`config.mk`:
```
export PLATFORM = asap7
export DESIGN_NAME = pass_sched
export DESIGN_NICKNAME = d
export VERILOG_FILES = /design/src/rtl/pass_sched.sv
export SDC_FILE = /design/constraint.sdc
export NUM_CORES = 1
export LEC_CHECK = 0
export BUFFER_PORTS_ARGS = -buffer_cell BUFx4_ASAP7_75t_R
export CORE_MARGIN = 1
export CORE_UTILIZATION = 54
export CORNER = TC
export DETAILED_ROUTE_END_ITERATION = 10
export PLACE_DENSITY = 0.87
export SLEW_MARGIN = 15
export SYNTH_ARGS = -nofsm -noshare
export SYNTH_HDL_FRONTEND = slang
export SYNTH_SLANG_ARGS = --single-unit
```
`constraint.sdc`:
```
# times in ps, capacitances in fF
create_clock -name clk_i -period 257 [get_ports clk_i]
set_input_delay 25.7 -clock clk_i [delete_from_list [all_inputs] [get_ports clk_i]]
set_output_delay 25.7 -clock clk_i [all_outputs]
set_load 0.5 [all_outputs]
```
`src/rtl/pass_sched.sv`:
```
// pass_sched: sequences a three-pass training run (F0, F1, BP) over NEURONS jobs
// each, handing one job at a time to a shared MAC datapath for a set number of epochs.
`default_nettype none

module pass_sched #(
  parameter int NEURONS = 4
) (
  input  logic       clk_i,
  input  logic       rst_i,
  input  logic       en_i,
  input  logic       start_i,
  input  logic       abort_i,
  input  logic [3:0] epochs_i,
  input  logic       mac_ready_i,
  input  logic       mac_done_i,
  output logic       mac_valid_o,
  output logic [1:0] neuron_idx_o,
  output logic       f0_pass_o,
  output logic       f1_pass_o,
  output logic       b_pass_o,
  output logic [2:0] curr_state_o,
  output logic [3:0] epoch_cnt_o,
  output logic       busy_o,
  output logic       done_o
);

  typedef enum logic [2:0] {
    ST_IDLE = 3'b000,
    ST_F0   = 3'b001,
    ST_F1   = 3'b010,
    ST_BP   = 3'b011,
    ST_DONE = 3'b100
  } state_e;

  typedef enum logic {
    PH_ISSUE = 1'b0,
    PH_WAIT  = 1'b1
  } phase_e;

  localparam logic [1:0] LAST_IDX = 2'(NEURONS - 1);

  state_e     state_q, state_d;
  phase_e     phase_q, phase_d;
  logic [1:0] idx_q, idx_d;
  logic [3:0] epoch_q, epoch_d;
  logic [3:0] target_q, target_d;
  logic       valid_q, valid_d;
  logic       done_q, done_d;
  logic [3:0] epoch_inc;

  assign epoch_inc = epoch_q + 4'd1;

  always_ff @(posedge clk_i or negedge rst_i) begin
    if (!rst_i) begin
      state_q  <= ST_IDLE;
      phase_q  <= PH_ISSUE;
      idx_q    <= 2'd0;
      epoch_q  <= 4'd0;
      target_q <= 4'd1;
      valid_q  <= 1'b0;
      done_q   <= 1'b0;
    end else begin
      state_q  <= state_d;
      phase_q  <= phase_d;
      idx_q    <= idx_d;
      epoch_q  <= epoch_d;
      target_q <= target_d;
      valid_q  <= valid_d;
      done_q   <= done_d;
    end
  end

  always_comb begin
    state_d  = state_q;
    phase_d  = phase_q;
    idx_d    = idx_q;
    epoch_d  = epoch_q;
    target_d = target_q;
    valid_d  = valid_q;
    done_d   = done_q;

    if (en_i) begin
      done_d = 1'b0;
      if (abort_i) begin
        state_d = ST_IDLE;
        phase_d = PH_ISSUE;
        idx_d   = 2'd0;
        valid_d = 1'b0;
      end else begin
        case (state_q)
          ST_IDLE: begin
            valid_d = 1'b0;
            if (start_i) begin
              target_d = (epochs_i == 4'd0) ? 4'd1 : epochs_i;
              epoch_d  = 4'd0;
              idx_d    = 2'd0;
              phase_d  = PH_ISSUE;
              state_d  = ST_F0;
              valid_d  = 1'b1;
            end
          end
          ST_F0, ST_F1, ST_BP: begin
            if (phase_q == PH_ISSUE) begin
              if (valid_q && mac_ready_i) begin
                phase_d = PH_WAIT;
                valid_d = 1'b0;
              end
            end else if (mac_done_i) begin
              phase_d = PH_ISSUE;
              valid_d = 1'b1;
              if (idx_q != LAST_IDX) begin
                idx_d = idx_q + 2'd1;
              end else begin
                idx_d = 2'd0;
                case (state_q)
                  ST_F0:   state_d = ST_F1;
                  ST_F1:   state_d = ST_BP;
                  default: begin
                    // End of backprop closes one epoch.
                    epoch_d = epoch_inc;
                    if (epoch_inc == target_q) begin
                      state_d = ST_DONE;
                      valid_d = 1'b0;
                      done_d  = 1'b1;
                    end else begin
                      state_d = ST_F0;
                    end
                  end
                endcase
              end
            end
          end
          ST_DONE: begin
            state_d = ST_IDLE;
            valid_d = 1'b0;
          end
          default: begin
            state_d = ST_IDLE;
            phase_d = PH_ISSUE;
            idx_d   = 2'd0;
            valid_d = 1'b0;
          end
        endcase
      end
    end
  end

  assign mac_valid_o  = valid_q;
  assign neuron_idx_o = idx_q;
  assign epoch_cnt_o  = epoch_q;
  assign done_o       = done_q;
  assign curr_state_o = state_q;
  assign busy_o       = (state_q != ST_IDLE);
  assign f0_pass_o    = (state_q == ST_F0);
  assign f1_pass_o    = (state_q == ST_F1);
  assign b_pass_o     = (state_q == ST_BP);

endmodule

`default_nettype wire

```
`asap7_excerpts/config.mk`:
```
# Some lines of asap7/config.mk
# A value set with ?= is a default, which the design's own settings replace.
export DONT_USE_CELLS          = *x1p*_ASAP7* *xp*_ASAP7*
export DONT_USE_CELLS          += SDF* ICG*
export IO_PLACER_H             ?= M4
export IO_PLACER_V             ?= M5
export PLACE_DENSITY ?= 0.60
export MIN_ROUTING_LAYER       ?= M2
export MIN_CLK_ROUTING_LAYER   ?= M4
export MAX_ROUTING_LAYER       ?= M7
```
`asap7_excerpts/tech.lef`:
```
# Some lines of asap7/lef/asap7_tech_1x_201209.lef
LAYER M2
  TYPE ROUTING ;
  DIRECTION HORIZONTAL ;
  WIDTH 0.018 ;
  PITCH 0.045 0.036 ;
END M2
LAYER M3
  TYPE ROUTING ;
  DIRECTION VERTICAL ;
  PITCH 0.036 ;
  WIDTH 0.018 ;
END M3
LAYER M4
  TYPE ROUTING ;
  DIRECTION HORIZONTAL ;
  PITCH 0.048 ;
  WIDTH 0.024 ;
END M4
LAYER M5
  TYPE ROUTING ;
  DIRECTION VERTICAL ;
  PITCH 0.048 ;
  WIDTH 0.024 ;
END M5
LAYER M6
  TYPE ROUTING ;
  DIRECTION HORIZONTAL ;
  PITCH 0.064 ;
  WIDTH 0.032 ;
END M6
LAYER M7
  TYPE ROUTING ;
  DIRECTION VERTICAL ;
  PITCH 0.064 ;
  WIDTH 0.032 ;
  TYPE ROUTING ;
  DIRECTION VERTICAL ;
END M7
# Some lines of asap7/lef/asap7sc7p5t_28_R_1x_220121a.lef
SITE asap7sc7p5t
  CLASS CORE ;
  SIZE 0.054 BY 0.270 ;
END asap7sc7p5t
```
`asap7_excerpts/setRC.tcl`:
```
# Some lines of asap7/setRC.tcl
# kohm/um and fF/um, for estimates until the routed wires are extracted.
set_layer_rc -layer M2 -resistance 4.62311E-02 -capacitance 1.84542E-01
set_layer_rc -layer M3 -resistance 3.63251E-02 -capacitance 1.53955E-01
set_layer_rc -layer M4 -resistance 2.03083E-02 -capacitance 1.89434E-01
set_layer_rc -layer M5 -resistance 1.93005E-02 -capacitance 1.71593E-01
set_layer_rc -layer M6 -resistance 1.18619E-02 -capacitance 1.76146E-01
set_layer_rc -layer M7 -resistance 1.25311E-02 -capacitance 1.47030E-01
set_wire_rc -signal -resistance 3.23151E-02 -capacitance 1.73323E-01
set_wire_rc -clock -resistance 5.13971E-02 -capacitance 1.44549E-01
```
`asap7_excerpts/cells.lib`:
```
/* Excerpt of the cell library that the flow read, with its values unchanged. Cells: for some kinds
   of gate, the type with the most instances after synthesis of the first run. Some cells of the
   worst setup path after layout of the first run are included. Delay tables are given for some arcs
   of that path, cut to the rows and columns near its slews and loads. Of an arc's conditions, only
   those that set its delay on the path are kept. The other tables are samples, cut to their first
   index points. All files have the units and conditions of the first. Everything else is left out.
   */
/* asap7/lib/NLDM/asap7sc7p5t_AO_RVT_TT_nldm_211120.lib.gz */
library (asap7sc7p5t_AO_RVT_TT_nldm_211120) {
  delay_model : table_lookup;
  capacitive_load_unit (1,ff);
  leakage_power_unit : "1pW";
  time_unit : "1ps";
  voltage_unit : "1V";
  nom_temperature : 25;
  nom_voltage : 0.7;
  operating_conditions (PVT_0P7V_25C) {
    process : 1;
    temperature : 25;
    voltage : 0.7;
  }
  lu_table_template (delay_template_7x7_x1) {
    variable_1 : input_net_transition;
    variable_2 : total_output_net_capacitance;
  }
  cell (AO21x1_ASAP7_75t_R) {
    area : 0.08748;
    leakage_power () {
      value : 121.333;
    }
    pin (Y) {
      direction : output;
      function : "(A1 * A2) + (B)";
    }
    pin (A1) {
      direction : input;
      capacitance : 0.556025;
      rise_capacitance : 0.556025;
      fall_capacitance : 0.547479;
    }
    pin (A2) {
      direction : input;
      capacitance : 0.57002;
      rise_capacitance : 0.57002;
      fall_capacitance : 0.56961;
    }
    pin (B) {
      direction : input;
      capacitance : 0.570737;
      rise_capacitance : 0.56451;
      fall_capacitance : 0.570737;
    }
  }
  cell (AO21x2_ASAP7_75t_R) {
    area : 0.10206;
    pin (Y) {
      direction : output;
      function : "(A1 * A2) + (B)";
      timing () {
        related_pin : "A2";
        timing_sense : positive_unate;
        timing_type : combinational;
        cell_fall (delay_template_7x7_x1) {
          index_1 ("5, 10");
          index_2 ("1.44, 2.88");
          values ( \
            "23.5354, 26.9824", \
            "24.9563, 28.4278" \
          );
        }
      }
    }
    pin (A1) {
      direction : input;
      capacitance : 0.556339;
      rise_capacitance : 0.556339;
      fall_capacitance : 0.548766;
    }
    pin (A2) {
      direction : input;
      capacitance : 0.5718;
      rise_capacitance : 0.5718;
      fall_capacitance : 0.571398;
    }
    pin (B) {
      direction : input;
      capacitance : 0.572446;
      rise_capacitance : 0.565206;
      fall_capacitance : 0.572446;
    }
  }
}
/* asap7/lib/NLDM/asap7sc7p5t_INVBUF_RVT_TT_nldm_220122.lib.gz */
library (asap7sc7p5t_INVBUF_RVT_TT_nldm_211120) {
  cell (INVx1_ASAP7_75t_R) {
    area : 0.04374;
    leakage_power () {
      value : 51.1588;
    }
    pin (Y) {
      direction : output;
      function : "!A";
    }
    pin (A) {
      direction : input;
      capacitance : 0.619928;
      rise_capacitance : 0.619928;
      fall_capacitance : 0.619647;
    }
  }
}
/* asap7/lib/NLDM/asap7sc7p5t_SEQ_RVT_TT_nldm_220123.lib */
library (asap7sc7p5t_SEQ_RVT_TT_nldm_220123) {
  lu_table_template (delay_template_7x7) {
    variable_1 : input_net_transition;
    variable_2 : total_output_net_capacitance;
  }
  power_lut_template (passive_power_template_7x1) {
    variable_1 : input_transition_time;
  }
  cell (DFFASRHQNx1_ASAP7_75t_R) {
    area : 0.37908;
    leakage_power () {
      value : 288.555;
    }
    pin (QN) {
      direction : output;
      function : "IQN";
      timing () {
        related_pin : "CLK";
        timing_sense : non_unate;
        timing_type : rising_edge;
        cell_fall (delay_template_7x7) {
          index_1 ("10, 20, 40");
          index_2 ("2.88, 5.76");
          values ( \
            "68.9454, 82.3745", \
            "72.3062, 85.7377", \
            "77.9739, 91.4094" \
          );
        }
      }
    }
    pin (CLK) {
      direction : input;
      capacitance : 0.462899;
      rise_capacitance : 0.462899;
      fall_capacitance : 0.461096;
      internal_power () {
        when : "(!D * !RESETN * !SETN * !QN)";
        rise_power (passive_power_template_7x1) {
          index_1 ("5, 10");
          values ( \
            "0.267014, 0.264108" \
          );
        }
      }
    }
    pin (D) {
      direction : input;
      capacitance : 0.561679;
      rise_capacitance : 0.561679;
      fall_capacitance : 0.558755;
    }
    pin (RESETN) {
      direction : input;
      capacitance : 0.73979;
      rise_capacitance : 0.73979;
      fall_capacitance : 0.737324;
    }
    pin (SETN) {
      direction : input;
      capacitance : 1.07945;
      rise_capacitance : 1.07724;
      fall_capacitance : 1.07945;
    }
    ff (IQN,IQNN) {
      clear : "!SETN";
      clocked_on : "CLK";
      next_state : "!D";
      preset : "!RESETN";
    }
  }
}
/* asap7/lib/NLDM/asap7sc7p5t_SIMPLE_RVT_TT_nldm_211120.lib.gz */
library (asap7sc7p5t_SIMPLE_RVT_TT_nldm_211120) {
  lu_table_template (delay_template_7x7_x1) {
    variable_1 : input_net_transition;
    variable_2 : total_output_net_capacitance;
  }
  cell (AND3x1_ASAP7_75t_R) {
    area : 0.08748;
    leakage_power () {
      value : 100.76;
    }
    pin (Y) {
      direction : output;
      function : "(A * B * C)";
    }
    pin (A) {
      direction : input;
      capacitance : 0.589755;
      rise_capacitance : 0.589102;
      fall_capacitance : 0.589755;
    }
    pin (B) {
      direction : input;
      capacitance : 0.553015;
      rise_capacitance : 0.553015;
      fall_capacitance : 0.541101;
    }
    pin (C) {
      direction : input;
      capacitance : 0.55229;
      rise_capacitance : 0.55229;
      fall_capacitance : 0.539277;
    }
  }
  cell (OR3x1_ASAP7_75t_R) {
    area : 0.08748;
    pin (Y) {
      direction : output;
      function : "(A) + (B) + (C)";
      timing () {
        related_pin : "B";
        timing_sense : positive_unate;
        timing_type : combinational;
        cell_fall (delay_template_7x7_x1) {
          index_1 ("5, 10, 20");
          index_2 ("0.72, 1.44, 2.88");
          values ( \
            "27.4302, 31.0292, 36.947", \
            "28.5706, 32.1562, 38.094", \
            "30.9661, 34.5532, 40.4876" \
          );
        }
      }
    }
    pin (A) {
      direction : input;
      capacitance : 0.591509;
      rise_capacitance : 0.591509;
      fall_capacitance : 0.589412;
    }
    pin (B) {
      direction : input;
      capacitance : 0.553062;
      rise_capacitance : 0.541743;
      fall_capacitance : 0.553062;
    }
    pin (C) {
      direction : input;
      capacitance : 0.553348;
      rise_capacitance : 0.540973;
      fall_capacitance : 0.553348;
    }
  }
  cell (OR4x1_ASAP7_75t_R) {
    area : 0.10206;
    pin (Y) {
      direction : output;
      function : "(A) + (B) + (C) + (D)";
      timing () {
        related_pin : "B";
        timing_sense : positive_unate;
        timing_type : combinational;
        cell_fall (delay_template_7x7_x1) {
          index_1 ("10, 20");
          index_2 ("0.72, 1.44");
          values ( \
            "35.3552, 39.434", \
            "37.5363, 41.6042" \
          );
        }
      }
    }
    pin (A) {
      direction : input;
      capacitance : 0.596175;
      rise_capacitance : 0.596175;
      fall_capacitance : 0.592498;
    }
    pin (B) {
      direction : input;
      capacitance : 0.551855;
      rise_capacitance : 0.541074;
      fall_capacitance : 0.551855;
    }
    pin (C) {
      direction : input;
      capacitance : 0.547777;
      rise_capacitance : 0.537029;
      fall_capacitance : 0.547777;
    }
    pin (D) {
      direction : input;
      capacitance : 0.567232;
      rise_capacitance : 0.554792;
      fall_capacitance : 0.567232;
    }
  }
  cell (XOR2x2_ASAP7_75t_R) {
    area : 0.16038;
    pin (Y) {
      direction : output;
      function : "(A * !B) + (!A * B)";
      timing () {
        related_pin : "B";
        timing_sense : positive_unate;
        timing_type : combinational;
        when : "!A";
        cell_fall (delay_template_7x7_x1) {
          index_1 ("20, 40, 80, 160");
          index_2 ("1.44, 2.88");
          values ( \
            "30.3008, 33.9203", \
            "35.2004, 38.8317", \
            "42.8682, 46.6986", \
            "54.2925, 58.3857" \
          );
        }
      }
    }
    pin (A) {
      direction : input;
      capacitance : 0.920837;
      rise_capacitance : 0.839147;
      fall_capacitance : 0.920837;
    }
    pin (B) {
      direction : input;
      capacitance : 0.972031;
      rise_capacitance : 0.972031;
      fall_capacitance : 0.964337;
    }
  }
}
```
Yosys cells after proc, flatten, opt, wreduce, memory -nomap -nowiden
Index checks and enable logic that the tools add are counted.
W data, S select, Z words.
{"block": "op_classes", "add_sub_neg": 2, "eq_ne": 18, "mux": 43, "bitwise_logic": 1, "reduce_logical": 13}
{"op": "$mux W4", "n": 6}
{"op": "$mux W1", "n": 20}
{"op": "$mux W3", "n": 6}
{"op": "$ne A2 B2 Y1 const B", "n": 7}
{"op": "$ne A3 B3 Y1 const B", "n": 4}
{"op": "$pmux W3 S2", "n": 2}
{"op": "$mux W2", "n": 5}
{"op": "$reduce_and A5 Y1", "n": 2}
{"op": "$ne A4 B4 Y1 const B", "n": 2}
{"op": "$pmux W4 S2", "n": 1}
{"op": "$reduce_and A8 Y1", "n": 1}
{"op": "$eq A3 B2 Y1 const B", "n": 2}
{"op": "$pmux W2 S3", "n": 1}
{"op": "$reduce_and A3 Y1", "n": 2}
{"op": "$add A4 B1 Y4 const B", "n": 1}
{"op": "$eq A4 B4 Y1", "n": 1}
{"op": "$logic_not A4 Y1", "n": 1}
{"op": "$reduce_and A4 Y1", "n": 1}
{"op": "$eq A3 B1 Y1 const B", "n": 1}
{"op": "$eq A3 B3 Y1 const B", "n": 1}
{"op": "$logic_not A3 Y1", "n": 1}
{"op": "$pmux W1 S3", "n": 1}
{"op": "$reduce_bool A3 Y1", "n": 1}
{"op": "$reduce_or A3 Y1", "n": 1}
{"op": "6 further kinds", "n": 6}
{"block": "word_totals", "regBits": 16, "input_bits": 11, "output_inout_bits": 15, "word_cells": 84}

Longest topological paths before layout
Gate-level depths: netlist of the first run.
{"block": "depth", "ltp_word": 9, "mapped_depth": 6, "mapped_depth_nobuf": 5}

Least setup slack after synthesis of the first run
OpenSTA, ideal clock, no wires.
{"block": "synth_path", "kind": "register to register", "startpoint": "reg state_q[0], in the netlist curr_state_o[0]", "endpoint": "reg epoch_q[0], in the netlist epoch_cnt_o[0]", "setup_ps": 8.7, "arrival_ps": 236.4, "required_ps": 248.3, "setup_slack_ps": 11.9, "path_stages_with_launch": 6, "n_path_buf": 0, "synth_period_minus_slack_ps": 245.1, "cell_sequence": "DFFASRHQNx1 XOR2x2 OR4x1 OR3x1 AND2x2 AO21x2"}
{"block": "synth_between", "elab_chain_len": 4, "word_cells_on_any_way": 14, "classes_between": "8 x eq/ne; 1 x mux; 5 x reduce/logical"}
{"element": "from (decl)", "line": "42", "rtl": "state_e state_q, state_d;"}
{"element": "from (signal assigned)", "line": "63", "rtl": "state_q <= state_d;"}
{"element": "$eq A3 B1 Y1, or another cell as far along", "line": "90, 115"}
{"element": "$reduce_or A3 Y1 / $reduce_or A2 Y1 (equally long branches)"}
{"element": "$ne A2 B2 Y1 (no source line) / $reduce_bool A2 Y1 (equally long branches)"}
{"element": "$reduce_and A8 Y1 (no source line)"}
{"element": "to (signal assigned)", "line": "66", "rtl": "epoch_q <= epoch_d;"}
{"element": "to (decl)", "line": "45", "rtl": "logic [3:0] epoch_q, epoch_d;"}
Several ways; a longest one is shown, not always the timed one.
A chain may end at the register's enable or synchronous reset.

Worst setup path after layout of the first run
{"block": "layout_path", "startpoint": "reg state_q[0], in the netlist curr_state_o[0]", "endpoint": "reg epoch_q[1], in the netlist epoch_cnt_o[1]"}
The elaborated chain is that of the path after synthesis.

Cells and area after synthesis of the first run, for the excerpt's cell types
{"lib_cell": "DFFASRHQNx1", "n": 16, "total_area_um2": 6.065}
{"lib_cell": "INVx1", "n": 16, "total_area_um2": 0.700}
{"lib_cell": "AND3x1", "n": 12, "total_area_um2": 1.050}
{"lib_cell": "AO21x1", "n": 9, "total_area_um2": 0.787}
{"lib_cell": "AO21x2", "n": 4, "total_area_um2": 0.408}
{"lib_cell": "OR3x1", "n": 4, "total_area_um2": 0.350}
{"lib_cell": "XOR2x2", "n": 1, "total_area_um2": 0.160}
{"lib_cell": "OR4x1", "n": 1, "total_area_um2": 0.102}
{"lib_cell": "other types (23)", "n": 54, "total_area_um2": 6.080}
{"lib_cell": "total", "n": 117, "total_area_um2": 15.703}

Cell delays on the worst setup path of the routed design of the first run
Loads are pin plus wire capacitance. Wire resistance can move a delay away from a plain table lookup.
{"block": "layout_launch", "kind": "register to register", "launch_clk_at_ps": 45.6}
{"lib_cell": "DFFASRHQNx1", "pins": "CLK->QN", "edges": "rise->fall", "wire_delay_in_ps": 0.0, "input_slew_ps": 30.2, "fanout": 5, "load_fF": 4.58, "cell_delay_ps": 82.7, "t_out_ps": 128.3}
{"lib_cell": "XOR2x2", "pins": "B->Y", "edges": "fall->fall", "wire_delay_in_ps": 0.7, "input_slew_ps": 52.1, "fanout": 3, "load_fF": 2.53, "cell_delay_ps": 40.2, "t_out_ps": 169.1}
{"lib_cell": "OR4x1", "pins": "B->Y", "edges": "fall->fall", "wire_delay_in_ps": 0.3, "input_slew_ps": 16.5, "fanout": 1, "load_fF": 0.62, "cell_delay_ps": 36.2, "t_out_ps": 205.7}
{"lib_cell": "OR3x1", "pins": "B->Y", "edges": "fall->fall", "wire_delay_in_ps": 0.0, "input_slew_ps": 13.2, "fanout": 4, "load_fF": 2.82, "cell_delay_ps": 38.5, "t_out_ps": 244.2}
{"lib_cell": "AO21x1", "pins": "B->Y", "edges": "fall->fall", "wire_delay_in_ps": 0.2, "input_slew_ps": 27.1, "fanout": 1, "load_fF": 0.71, "cell_delay_ps": 26.1, "t_out_ps": 270.5}
{"lib_cell": "AO21x2", "pins": "A2->Y", "edges": "fall->fall", "wire_delay_in_ps": 0.1, "input_slew_ps": 10.0, "fanout": 1, "load_fF": 1.04, "cell_delay_ps": 23.9, "t_out_ps": 294.5}
{"block": "layout_capture", "arrival_ps": 294.7, "required_ps": 297.9, "setup_slack_ps": 3.3}

==> flow_summary.json, run 1 <==
{
  "fin_ws_ps": 3.29,
  "synth_top_area_cell": "DFFASRHQNx1",
  "worstSetupPathType": "reg -> reg",
  "drc": 0,
  "synth_area_leaders": "DFFASRHQNx1 (39%), AND3x1 (6.7%), AO21x1 (5.0%)",
  "dp.cells": 204,
  "setup_viol": 0,
  "gp_congestion": 0.507,
  "firstDrtPassIters": 4,
  "grt_pass1_wl_um": 544,
  "diodes": 0,
  "synth.avg_cell_area_um2": 0.134,
  "cap_violations": 0,
  "final_cells": 211,
  "finalPower_w": 0.000336,
  "post_drt_wl_per_cell_um": 1.52,
  "cp_num_buf_inv": 0,
  "ant_nets": 0,
  "status": "finished, final reports clean",
  "dieArea_um2": 54.6,
  "cts_tree": "built",
  "io_buffers": 25,
  "power_density_mw_per_mm2": 15600,
  "crit_chain": "XOR2x2 > OR4x1 > OR3x1 > AO21x1 > AO21x2",
  "ys_types": 31,
  "hpwl_um": 257,
  "cts.path.max_buffers": 2,
  "finalMaxSlewViolations": 0,
  "power_leakage_nw": 17.4,
  "vdd_drop_max_mv": 8.55,
  "worstMarginPinSlew_ps": 72.3,
  "numCtsBuffers": 3,
  "pre_cts_ws_ps": 5.26,
  "fmax_mhz": 3940,
  "dpl_cell_area_um2": 20.8,
  "synthCells": 117,
  "wirelength_um": 321,
  "area_growth_pct": 37.1,
  "start_util_pct": 57.3,
  "route.vias.total": 1324,
  "cts_sinks": 16,
  "worstSetupEndpointType": "flop",
  "clk_pin_slew_worst_paths_ps": 30,
  "final_area_um2": 21.5,
  "htreeDepth": 1,
  "reg2reg_slack_ps": 3,
  "holdCritPathClass": "in -> reg",
  "async_reset_ff_share_pct": 100,
  "synth_top_area_share_pct": 38.6,
  "core_um2": 27.4,
  "hold_viol_final": 0,
  "max_stage_delay_ps": 83,
  "io_pins": 26,
  "fin_tns_setup_ps": 0,
  "vias_per_cell": 6.27,
  "cts_root_buf": "BUFx2",
  "relSlewSlack_pct": 77.4,
  "skew_ps": 4.36,
  "die_h_um": 7.39,
  "crit_start": "curr_state_o[0]",
  "synth-seq-cells": 16,
  "grt_overflow": 0,
  "rows": 19,
  "cp_slowest_cell": "DFFASRHQNx1",
  "drt-initial-drc-count": 42,
  "cp_top_family": "flip-flops",
  "grt_pass1_vias": 1248,
  "cp.required_ps": 298,
  "period_needed_ps": 254,
  "grt_max_degree": 17,
  "ys_warn_count": 1,
  "synth_common_cells": "DFFASRHQNx1 (16), INVx1 (16), AND3x1 (12), AO21x1 (9), AND2x2 (8)",
  "synth-seq-area-share_pct": 38.6,
  "drive_gt1_share_pct": 43.4,
  "track_usage_pct": 8.01,
  "syn-cell-area_um2": 15.7,
  "nets": 185,
  "arrival_ps": 295,
  "worstSkewPairLatency_ps": 46,
  "holdCritStartpoint": "epochs_i[3]",
  "fp.dieW_um": 7.39,
  "fin_crit_sh_pct": 98.7,
  "synth-main-ff-cell": "DFFASRHQNx1",
  "r2r_start": "curr_state_o[0]",
  "startpoint_type": "flop",
  "worst-path-max-fanout": 5
}
where the power goes:
part | total (W) | leakage [nW] | switching, W | internal (W)
sequential | 0.000100 | 2.47 | 0.0000186 | 0.0000816
clock | 0.0000491 | 0.443 | 0.0000241 | 0.0000250
combinational | 0.000187 | 14.5 | 0.0000795 | 0.000107
total | 0.000336 | 17.4 | 0.000122 | 0.000214
routing by layer:
metal / GRT usage (%) / up-vias / routed length (um)
M1: - / 501 / -
M2: 17.8 / 697 / 102
M3: 15.8 / 106 / 158
M4: 2.63 / 20 / 46
M5: 3.34 / 0 / 13
M6: 0 / 0 / 0
M7: 0 / - / 0
registers in the layout, summed over array words and instances, names as in the netlist:
signal	count
epoch_cnt_o	4
target_q	4
curr_state_o	3
neuron_idx_o	2
done_o	1
mac_valid_o	1
phase_q	1
what timing repair did:
item / CTS / global route
hold buffers: 2 / 0
endpoints found under the setup margin: 0 / 9
gates resized for setup: 0 / 5
hold endpoints to repair: 16 / 0
setup buffers: 0 / 1
metrics by stage:
stage               hold slack (ps)  utilization [%]
floorplan                    -0.968                -
global placement               33.6             76.0
detailed placement             33.8             76.0
CTS                            4.50             77.9
global route                   3.31             78.5
finish                         5.79             78.5
final cells by class:
| cell class | instances | area, um^2 |
|---|---|---|
| Clock buffer | 4 | 0.394 |
| Fill cell | 149 | 5.89 |
| Inverter | 18 | 0.860 |
| Multi-Input combinational cell | 80 | 8.66 |
| Sequential cell | 16 | 6.07 |
| Tap cell | 38 | 1.11 |
| Tie cell | 16 | 0.700 |
| Timing Repair Buffer | 39 | 3.75 |
logic make-up after synthesis:
family,after synthesis,share of synthesized area [%]
other,1,0.279
and+or+nand+nor,44,25.6
DFF,16,38.6
xor gates and xnor gates,5,5.20
buffers and inverters,20,6.13
AOI/OAI and AO/OA,31,24.1
worst reg2reg max path, stage delays in order (launching register included):
cell         delay, ps
DFFASRHQNx1         83
XOR2x2              41
OR4x1               37
OR3x1               39
AO21x1              26
AO21x2              24
cells in the final DEF, fill, tap and decap left out, types with 2 or more instances in the layout:
cell type	netlist	routed
AND2x2	8	8
INVx1	16	13
BUFx3	0	12
OA211x2	2	2
BUFx4	0	25
AO21x2	4	4
NAND2x1	7	7
AND3x2	0	2
AND3x1	12	10
NOR2x1	5	5
INVx2	2	5
AOI211x1	3	3
AND4x1	4	4
DFFASRHQNx1	16	16
XNOR2x2	3	3
BUFx2	2	5
TIEHIx1	1	16
OR3x1	4	4
AO221x1	2	2
OA21x2	4	4
AO21x1	9	9
worst paths after layout:
check	end	depth (start not counted)
worst max register to register	epoch_cnt_o[1]	5
worst min register to register	target_q[0]	1
worst max-delay path	epoch_cnt_o[1]	5
max in group asynchronous	target_q[0]	3
min in group asynchronous	curr_state_o[2]	3
worst min-delay path	target_q[3]	2
No activity file was read; power rests on OpenSTA's default activity.
==> run 2, diff against run 1 <==
--- a/config.mk
+++ b/config.mk
@@ -6,7 +6,7 @@
 export NUM_CORES = 1
 export LEC_CHECK = 0
 export BUFFER_PORTS_ARGS = -buffer_cell BUFx4_ASAP7_75t_R
-export CORE_MARGIN = 1
+export CORE_ASPECT_RATIO = 0.9
 export CORE_UTILIZATION = 54
 export CORNER = TC
 export DETAILED_ROUTE_END_ITERATION = 10
==> run 2 against run 1 <==
Utilization decreased by 0.74 points. Via count decreased by 2.0%. Die area about the same. Flip-flop and latch count unchanged. Sequential power about the same. Clock power decreased by 31%. Power decreased by 6.0%. Non-clock buffer count unchanged. Global-route usage decreased by 0.57 points. Largest power group unchanged.
==> flow_summary.json, run 2 (synthesis gave the netlist of run 1 again) <==
{
  "cp_slowest_cell": "DFFASRHQNx1",
  "skew_ps": 2.77,
  "drive_gt1_share_pct": 40.7,
  "final_common_cell": "BUFx4",
  "area_growth_pct": 35.2,
  "finalMaxSlewViolations": 0,
  "worstSkewPairLatency_ps": 43,
  "setup_viol": 0,
  "startpoint_type": "flop",
  "rows": 18,
  "drc": 0,
  "io_pins": 26,
  "fin_crit_sh_pct": 96.9,
  "drt-initial-drc-count": 13,
  "regArea_um2": 6.07,
  "rsz0062_at_grt": "false",
  "nFillCells": 147,
  "cts.path.max_buffers": 2,
  "vias_per_cell": 6.24,
  "fp.dieW_um": 7.68,
  "cts_tree": "built",
  "worstSetupPathType": "reg -> reg",
  "nets": 185,
  "clk_pin_slew_worst_paths_ps": 27,
  "htreeDepth": 1,
  "track_usage_pct": 7.44,
  "fin_tns_setup_ps": 0,
  "post_drt_wl_per_cell_um": 1.48,
  "final_cells": 208,
  "start_util_pct": 57.5,
  "worstSetupEndpointType": "flop",
  "io_buffers": 25,
  "holdCritPathClass": "in -> async",
  "cts_sinks": 16,
  "layout_common_cells": "BUFx4 (25), INVx1 (16), DFFASRHQNx1 (16), TIEHIx1 (16)",
  "core_um2": 27.3,
  "cap_violations": 0,
  "cp.required_ps": 286,
  "dpl_cell_area_um2": 20.8,
  "status": "finished, final reports clean",
  "power_leakage_nw": 17.0,
  "dieArea_um2": 54.7,
  "diodes": 0,
  "wirelength_um": 308,
  "grt_pass1_vias": 1192,
  "route.vias.total": 1298,
  "grt_max_degree": 16,
  "worstMarginPinSlew_ps": 71.4,
  "die_h_um": 7.12,
  "firstDrtPassIters": 3,
  "period_needed_ps": 249,
  "cts_root_buf": "BUFx2",
  "grt_overflow": 0,
  "gp_congestion": 0.504,
  "hpwl_um": 260,
  "power_density_mw_per_mm2": 14900,
  "multi_input_area_um2": 8.65,
  "vdd_drop_max_mv": 8.90,
  "fmax_mhz": 4010,
  "grt_pass1_wl_um": 519,
  "arrival_ps": 278,
  "crit_start": "curr_state_o[1]",
  "crit_chain": "NAND2x1 > AND3x2 > AOI221x1 > OA211x2 > NOR2x1",
  "ant_nets": 0,
  "r2r_start": "curr_state_o[1]",
  "final_area_um2": 21.2,
  "dp.cells": 202,
  "relSlewSlack_pct": 77.7,
  "max_stage_delay_ps": 80,
  "hold_viol_final": 0,
  "worst-path-max-fanout": 5,
  "numCtsBuffers": 3
}
## run 2: cell count changes in the layout (fill, tap and decap cells not counted), sizes merged
cell / before / now
BUF: 43 / 42
## run 2: layout make-up
cell class / instances / area share, %
Sequential cell: 16 / 28.6
Inverter: 18 / 3.85
Timing Repair Buffer: 39 / 17.6
Clock buffer: 3 / 1.03
Multi-Input combinational cell: 80 / 40.7
Tie cell: 16 / 3.30
Tap cell: 36 / 4.95
## run 2: worst max-delay path, delay by kind of cell, from the launching register on
| kind | cells | cell delay (ps) |
|---|---|---|
| AOI/OAI and AO/OA | 2 | 70 |
| DFF | 1 | 80 |
| and+or+nand+nor | 3 | 85 |
## run 2: final timing paths
check | end | slack [ps] | cells past startpoint
setup / recovery | curr_state_o[0] | 8 | 5
hold / removal | target_q[0] | 2 | 3
setup reg to reg | curr_state_o[0] | 8 | 5
hold reg to reg | target_q[0] | 66 | 1
max in group asynchronous | neuron_idx_o[1] | 198 | 4
min in group clk_i | target_q[2] | 8 | 2
## run 2: metal layers
metal,up-vias,GRT usage (%),wire length [um]
M4,23,1.38,25
M3,75,15.0,153
M2,701,16.0,106
M5,0,4.09,22
M6,0,0,0
M7,-,0,0
M1,499,-,-
## run 2: what timing repair did
item | 4_1_cts | 5_1_grt
resized for setup | 0 | 1
hold buffers | 3 | 0
endpoints found under the setup margin | 0 | 1
hold endpoints to repair | 16 | 0
setup buffers | 0 | 0
## run 2: stage by stage
step           total power (W)  setup WS [ps]  hold WS [ps]  util, %
2_1_floorplan         0.000223           11.9        -0.968        -
3_3_place_gp          0.000280           13.4          33.1     76.1
3_5_place_dp          0.000282           12.1          33.4     76.1
4_1_cts               0.000317           9.26        0.0359     77.7
5_1_grt               0.000328          0.406         0.139     77.8
6_report              0.000316           7.91          2.17     77.8
## run 2: power by group
part | leakage [nW] | switching (W) | internal (W)
clock | 0.205 | 0.0000216 | 0.0000122
sequential | 2.47 | 0.0000181 | 0.0000817
combinational | 14.3 | 0.0000778 | 0.000105
==> run 3, diff against run 2 <==
==> constraint.sdc (replaced) <==
# times in ps, capacitances in fF
create_clock -name clk_i -period 230 [get_ports clk_i]
set_input_delay 23 -clock clk_i [delete_from_list [all_inputs] [get_ports clk_i]]
set_output_delay 23 -clock clk_i [all_outputs]
set_load 0.5 [all_outputs]
==> run 3 against run 2 <==
The flow now finishes with violations (setup timing). Register-to-register slack got worse by 26 ps. Flip-flop and latch count unchanged. Fmax increased by 0.55%. Non-clock buffer count up 7. Critical endpoint is now epoch_cnt_o[0].
==> flow_summary.json, run 3 (synthesis gave the netlist of run 1 again) <==
{
  "core_um2": 27.3,
  "cp.required_ps": 271,
  "vias_per_cell": 6.36,
  "cts.path.max_buffers": 2,
  "regArea_um2": 6.07,
  "grt_max_degree": 16,
  "hpwl_um": 272,
  "cp_slowest_cell": "DFFASRHQNx1",
  "fin_ws_ps": -17.7,
  "numCtsBuffers": 3,
  "io_buffers": 25,
  "cap_violations": 0,
  "area_growth_pct": 43.2,
  "status": "complete, but fails checks",
  "grt_overflow": 0,
  "wl_m3_um": 178,
  "drt-initial-drc-count": 34,
  "ant_nets": 0,
  "vdd_drop_max_mv": 10.2,
  "cts_sinks": 16,
  "arrival_ps": 289,
  "power_leakage_nw": 19.1,
  "final_util_pct": 82.4,
  "period_needed_ps": 248,
  "clk_pin_slew_worst_paths_ps": 27,
  "dpl_cell_area_um2": 21.0,
  "layout_common_cells": "BUFx4 (22), DFFASRHQNx1 (16), TIEHIx1 (16)",
  "io_pins": 26,
  "multi_input_area_um2": 9.03,
  "worstSkewPairLatency_ps": 44,
  "route.vias.total": 1367,
  "firstDrtPassIters": 3,
  "max_stage_delay_ps": 79,
  "nets": 192,
  "die_h_um": 7.12,
  "fin_crit_sh_pct": 108,
  "rsz0062_at_grt": "true",
  "diodes": 0,
  "startpoint_type": "flop",
  "setup_viol": 12,
  "dp.cells": 204,
  "fin_tns_setup_ps": -118,
  "nFillCells": 121,
  "final_area_um2": 22.5,
  "fp.dieW_um": 7.68,
  "power_density_mw_per_mm2": 16900,
  "fmax_mhz": 4040,
  "cts_tree": "built",
  "holdWs_ps": 4.79,
  "worstSetupEndpointType": "flop",
  "drc": 0,
  "htreeDepth": 1,
  "grt_pass1_wl_um": 579,
  "worst-path-max-fanout": 5,
  "track_usage_pct": 8.43,
  "holdPathStages": 2,
  "wl_m4_um": 32,
  "crit_chain": "NAND2x1 > AOI211x1 > OR3x1 > AND2x2 > AO21x2",
  "drive_gt1_share_pct": 46.4,
  "wirelength_um": 349,
  "post_drt_wl_per_cell_um": 1.62,
  "cts_root_buf": "BUFx2",
  "worstSetupPathType": "reg -> reg",
  "worstMarginPinSlew_ps": 64.4,
  "final_cells": 215,
  "grt_pass1_vias": 1302,
  "rows": 18,
  "relSlewSlack_pct": 79.9,
  "start_util_pct": 57.5,
  "worstRegToRegCells": 5,
  "dieArea_um2": 54.7,
  "hold_viol_final": 0,
  "final_common_cell": "BUFx4",
  "finalMaxSlewViolations": 0,
  "skew_ps": 3.57,
  "violations": "setup timing",
  "holdCritPathClass": "in -> reg",
  "gp_congestion": 0.497,
  "wl_m2_um": 116
}
==> run 3: changes by cell type in the layout (fill, tap and decap cells not counted), moves of 2 or more <==
cell	before	now
BUFx3	11	14
BUFx4	25	22
INVx3	0	2
BUFx4f	0	3
BUFx6f	0	3
INVx1	16	14
==> run 3: per-layer routing <==
metal / global-route usage (%) / vias up / share of wire, %
M7: 0 / - / 0
M6: 0 / 0 / 0
M5: 4.48 / 0 / 6.3
M4: 1.83 / 30 / 9.2
M3: 17.8 / 98 / 51
M2: 17.0 / 726 / 33
M1: - / 513 / -
==> run 3: through the flow <==
stage	setup slack (ps)	total power (W)
finish	-17.7	0.000380
global route	-24.4	0.000394
CTS	-17.9	0.000379
detailed placement	-16.1	0.000321
global placement	-10.1	0.000316
floorplan	-12.5	0.000248
==> run 3: area by class of cell <==
type / count / share of cell area, %
Multi-Input combinational cell: 80 / 40.1
Sequential cell: 16 / 27.0
Timing Repair Buffer: 46 / 20.2
Tap cell: 36 / 4.67
Inverter: 18 / 3.89
Tie cell: 16 / 3.11
Clock buffer: 3 / 0.973
==> run 3: report_power, final <==
part / switching [W] / internal, W / leakage (nW)
logic: 0.0000977 / 0.000132 / 16.4
registers: 0.0000207 / 0.0000913 / 2.47
clock network: 0.0000249 / 0.0000136 / 0.205
total: 0.000143 / 0.000237 / 19.1
==> run 3: path summary, 6_finish.rpt <==
check	from	end	slack, ps
worst max-delay path	curr_state_o[1]	epoch_cnt_o[0]	-18
worst min-delay path	epochs_i[3]	target_q[3]	5
worst max register to register	curr_state_o[1]	epoch_cnt_o[0]	-18
worst min register to register	done_o	done_o	69
max in group asynchronous	rst_i	neuron_idx_o[1]	157
min in group asynchronous	rst_i	target_q[0]	14
==> run 3: timing repair <==
| item | CTS | global route |
|---|---|---|
| pin swaps | 9 | 7 |
| gates resized for setup | 13 | 1 |
| endpoints found under the setup margin | 17 | 18 |
| hold buffers | 4 | 0 |
| endpoints found under the hold margin | 16 | 0 |
| setup buffers | 3 | 1 |
==> run 3: critical path, delay by kind of cell (launching register included) <==
family	cells	cell delay, ps
AND/OR/NAND/NOR	3	107
AO/OA/AOI/OAI	2	58
flip-flops	1	79
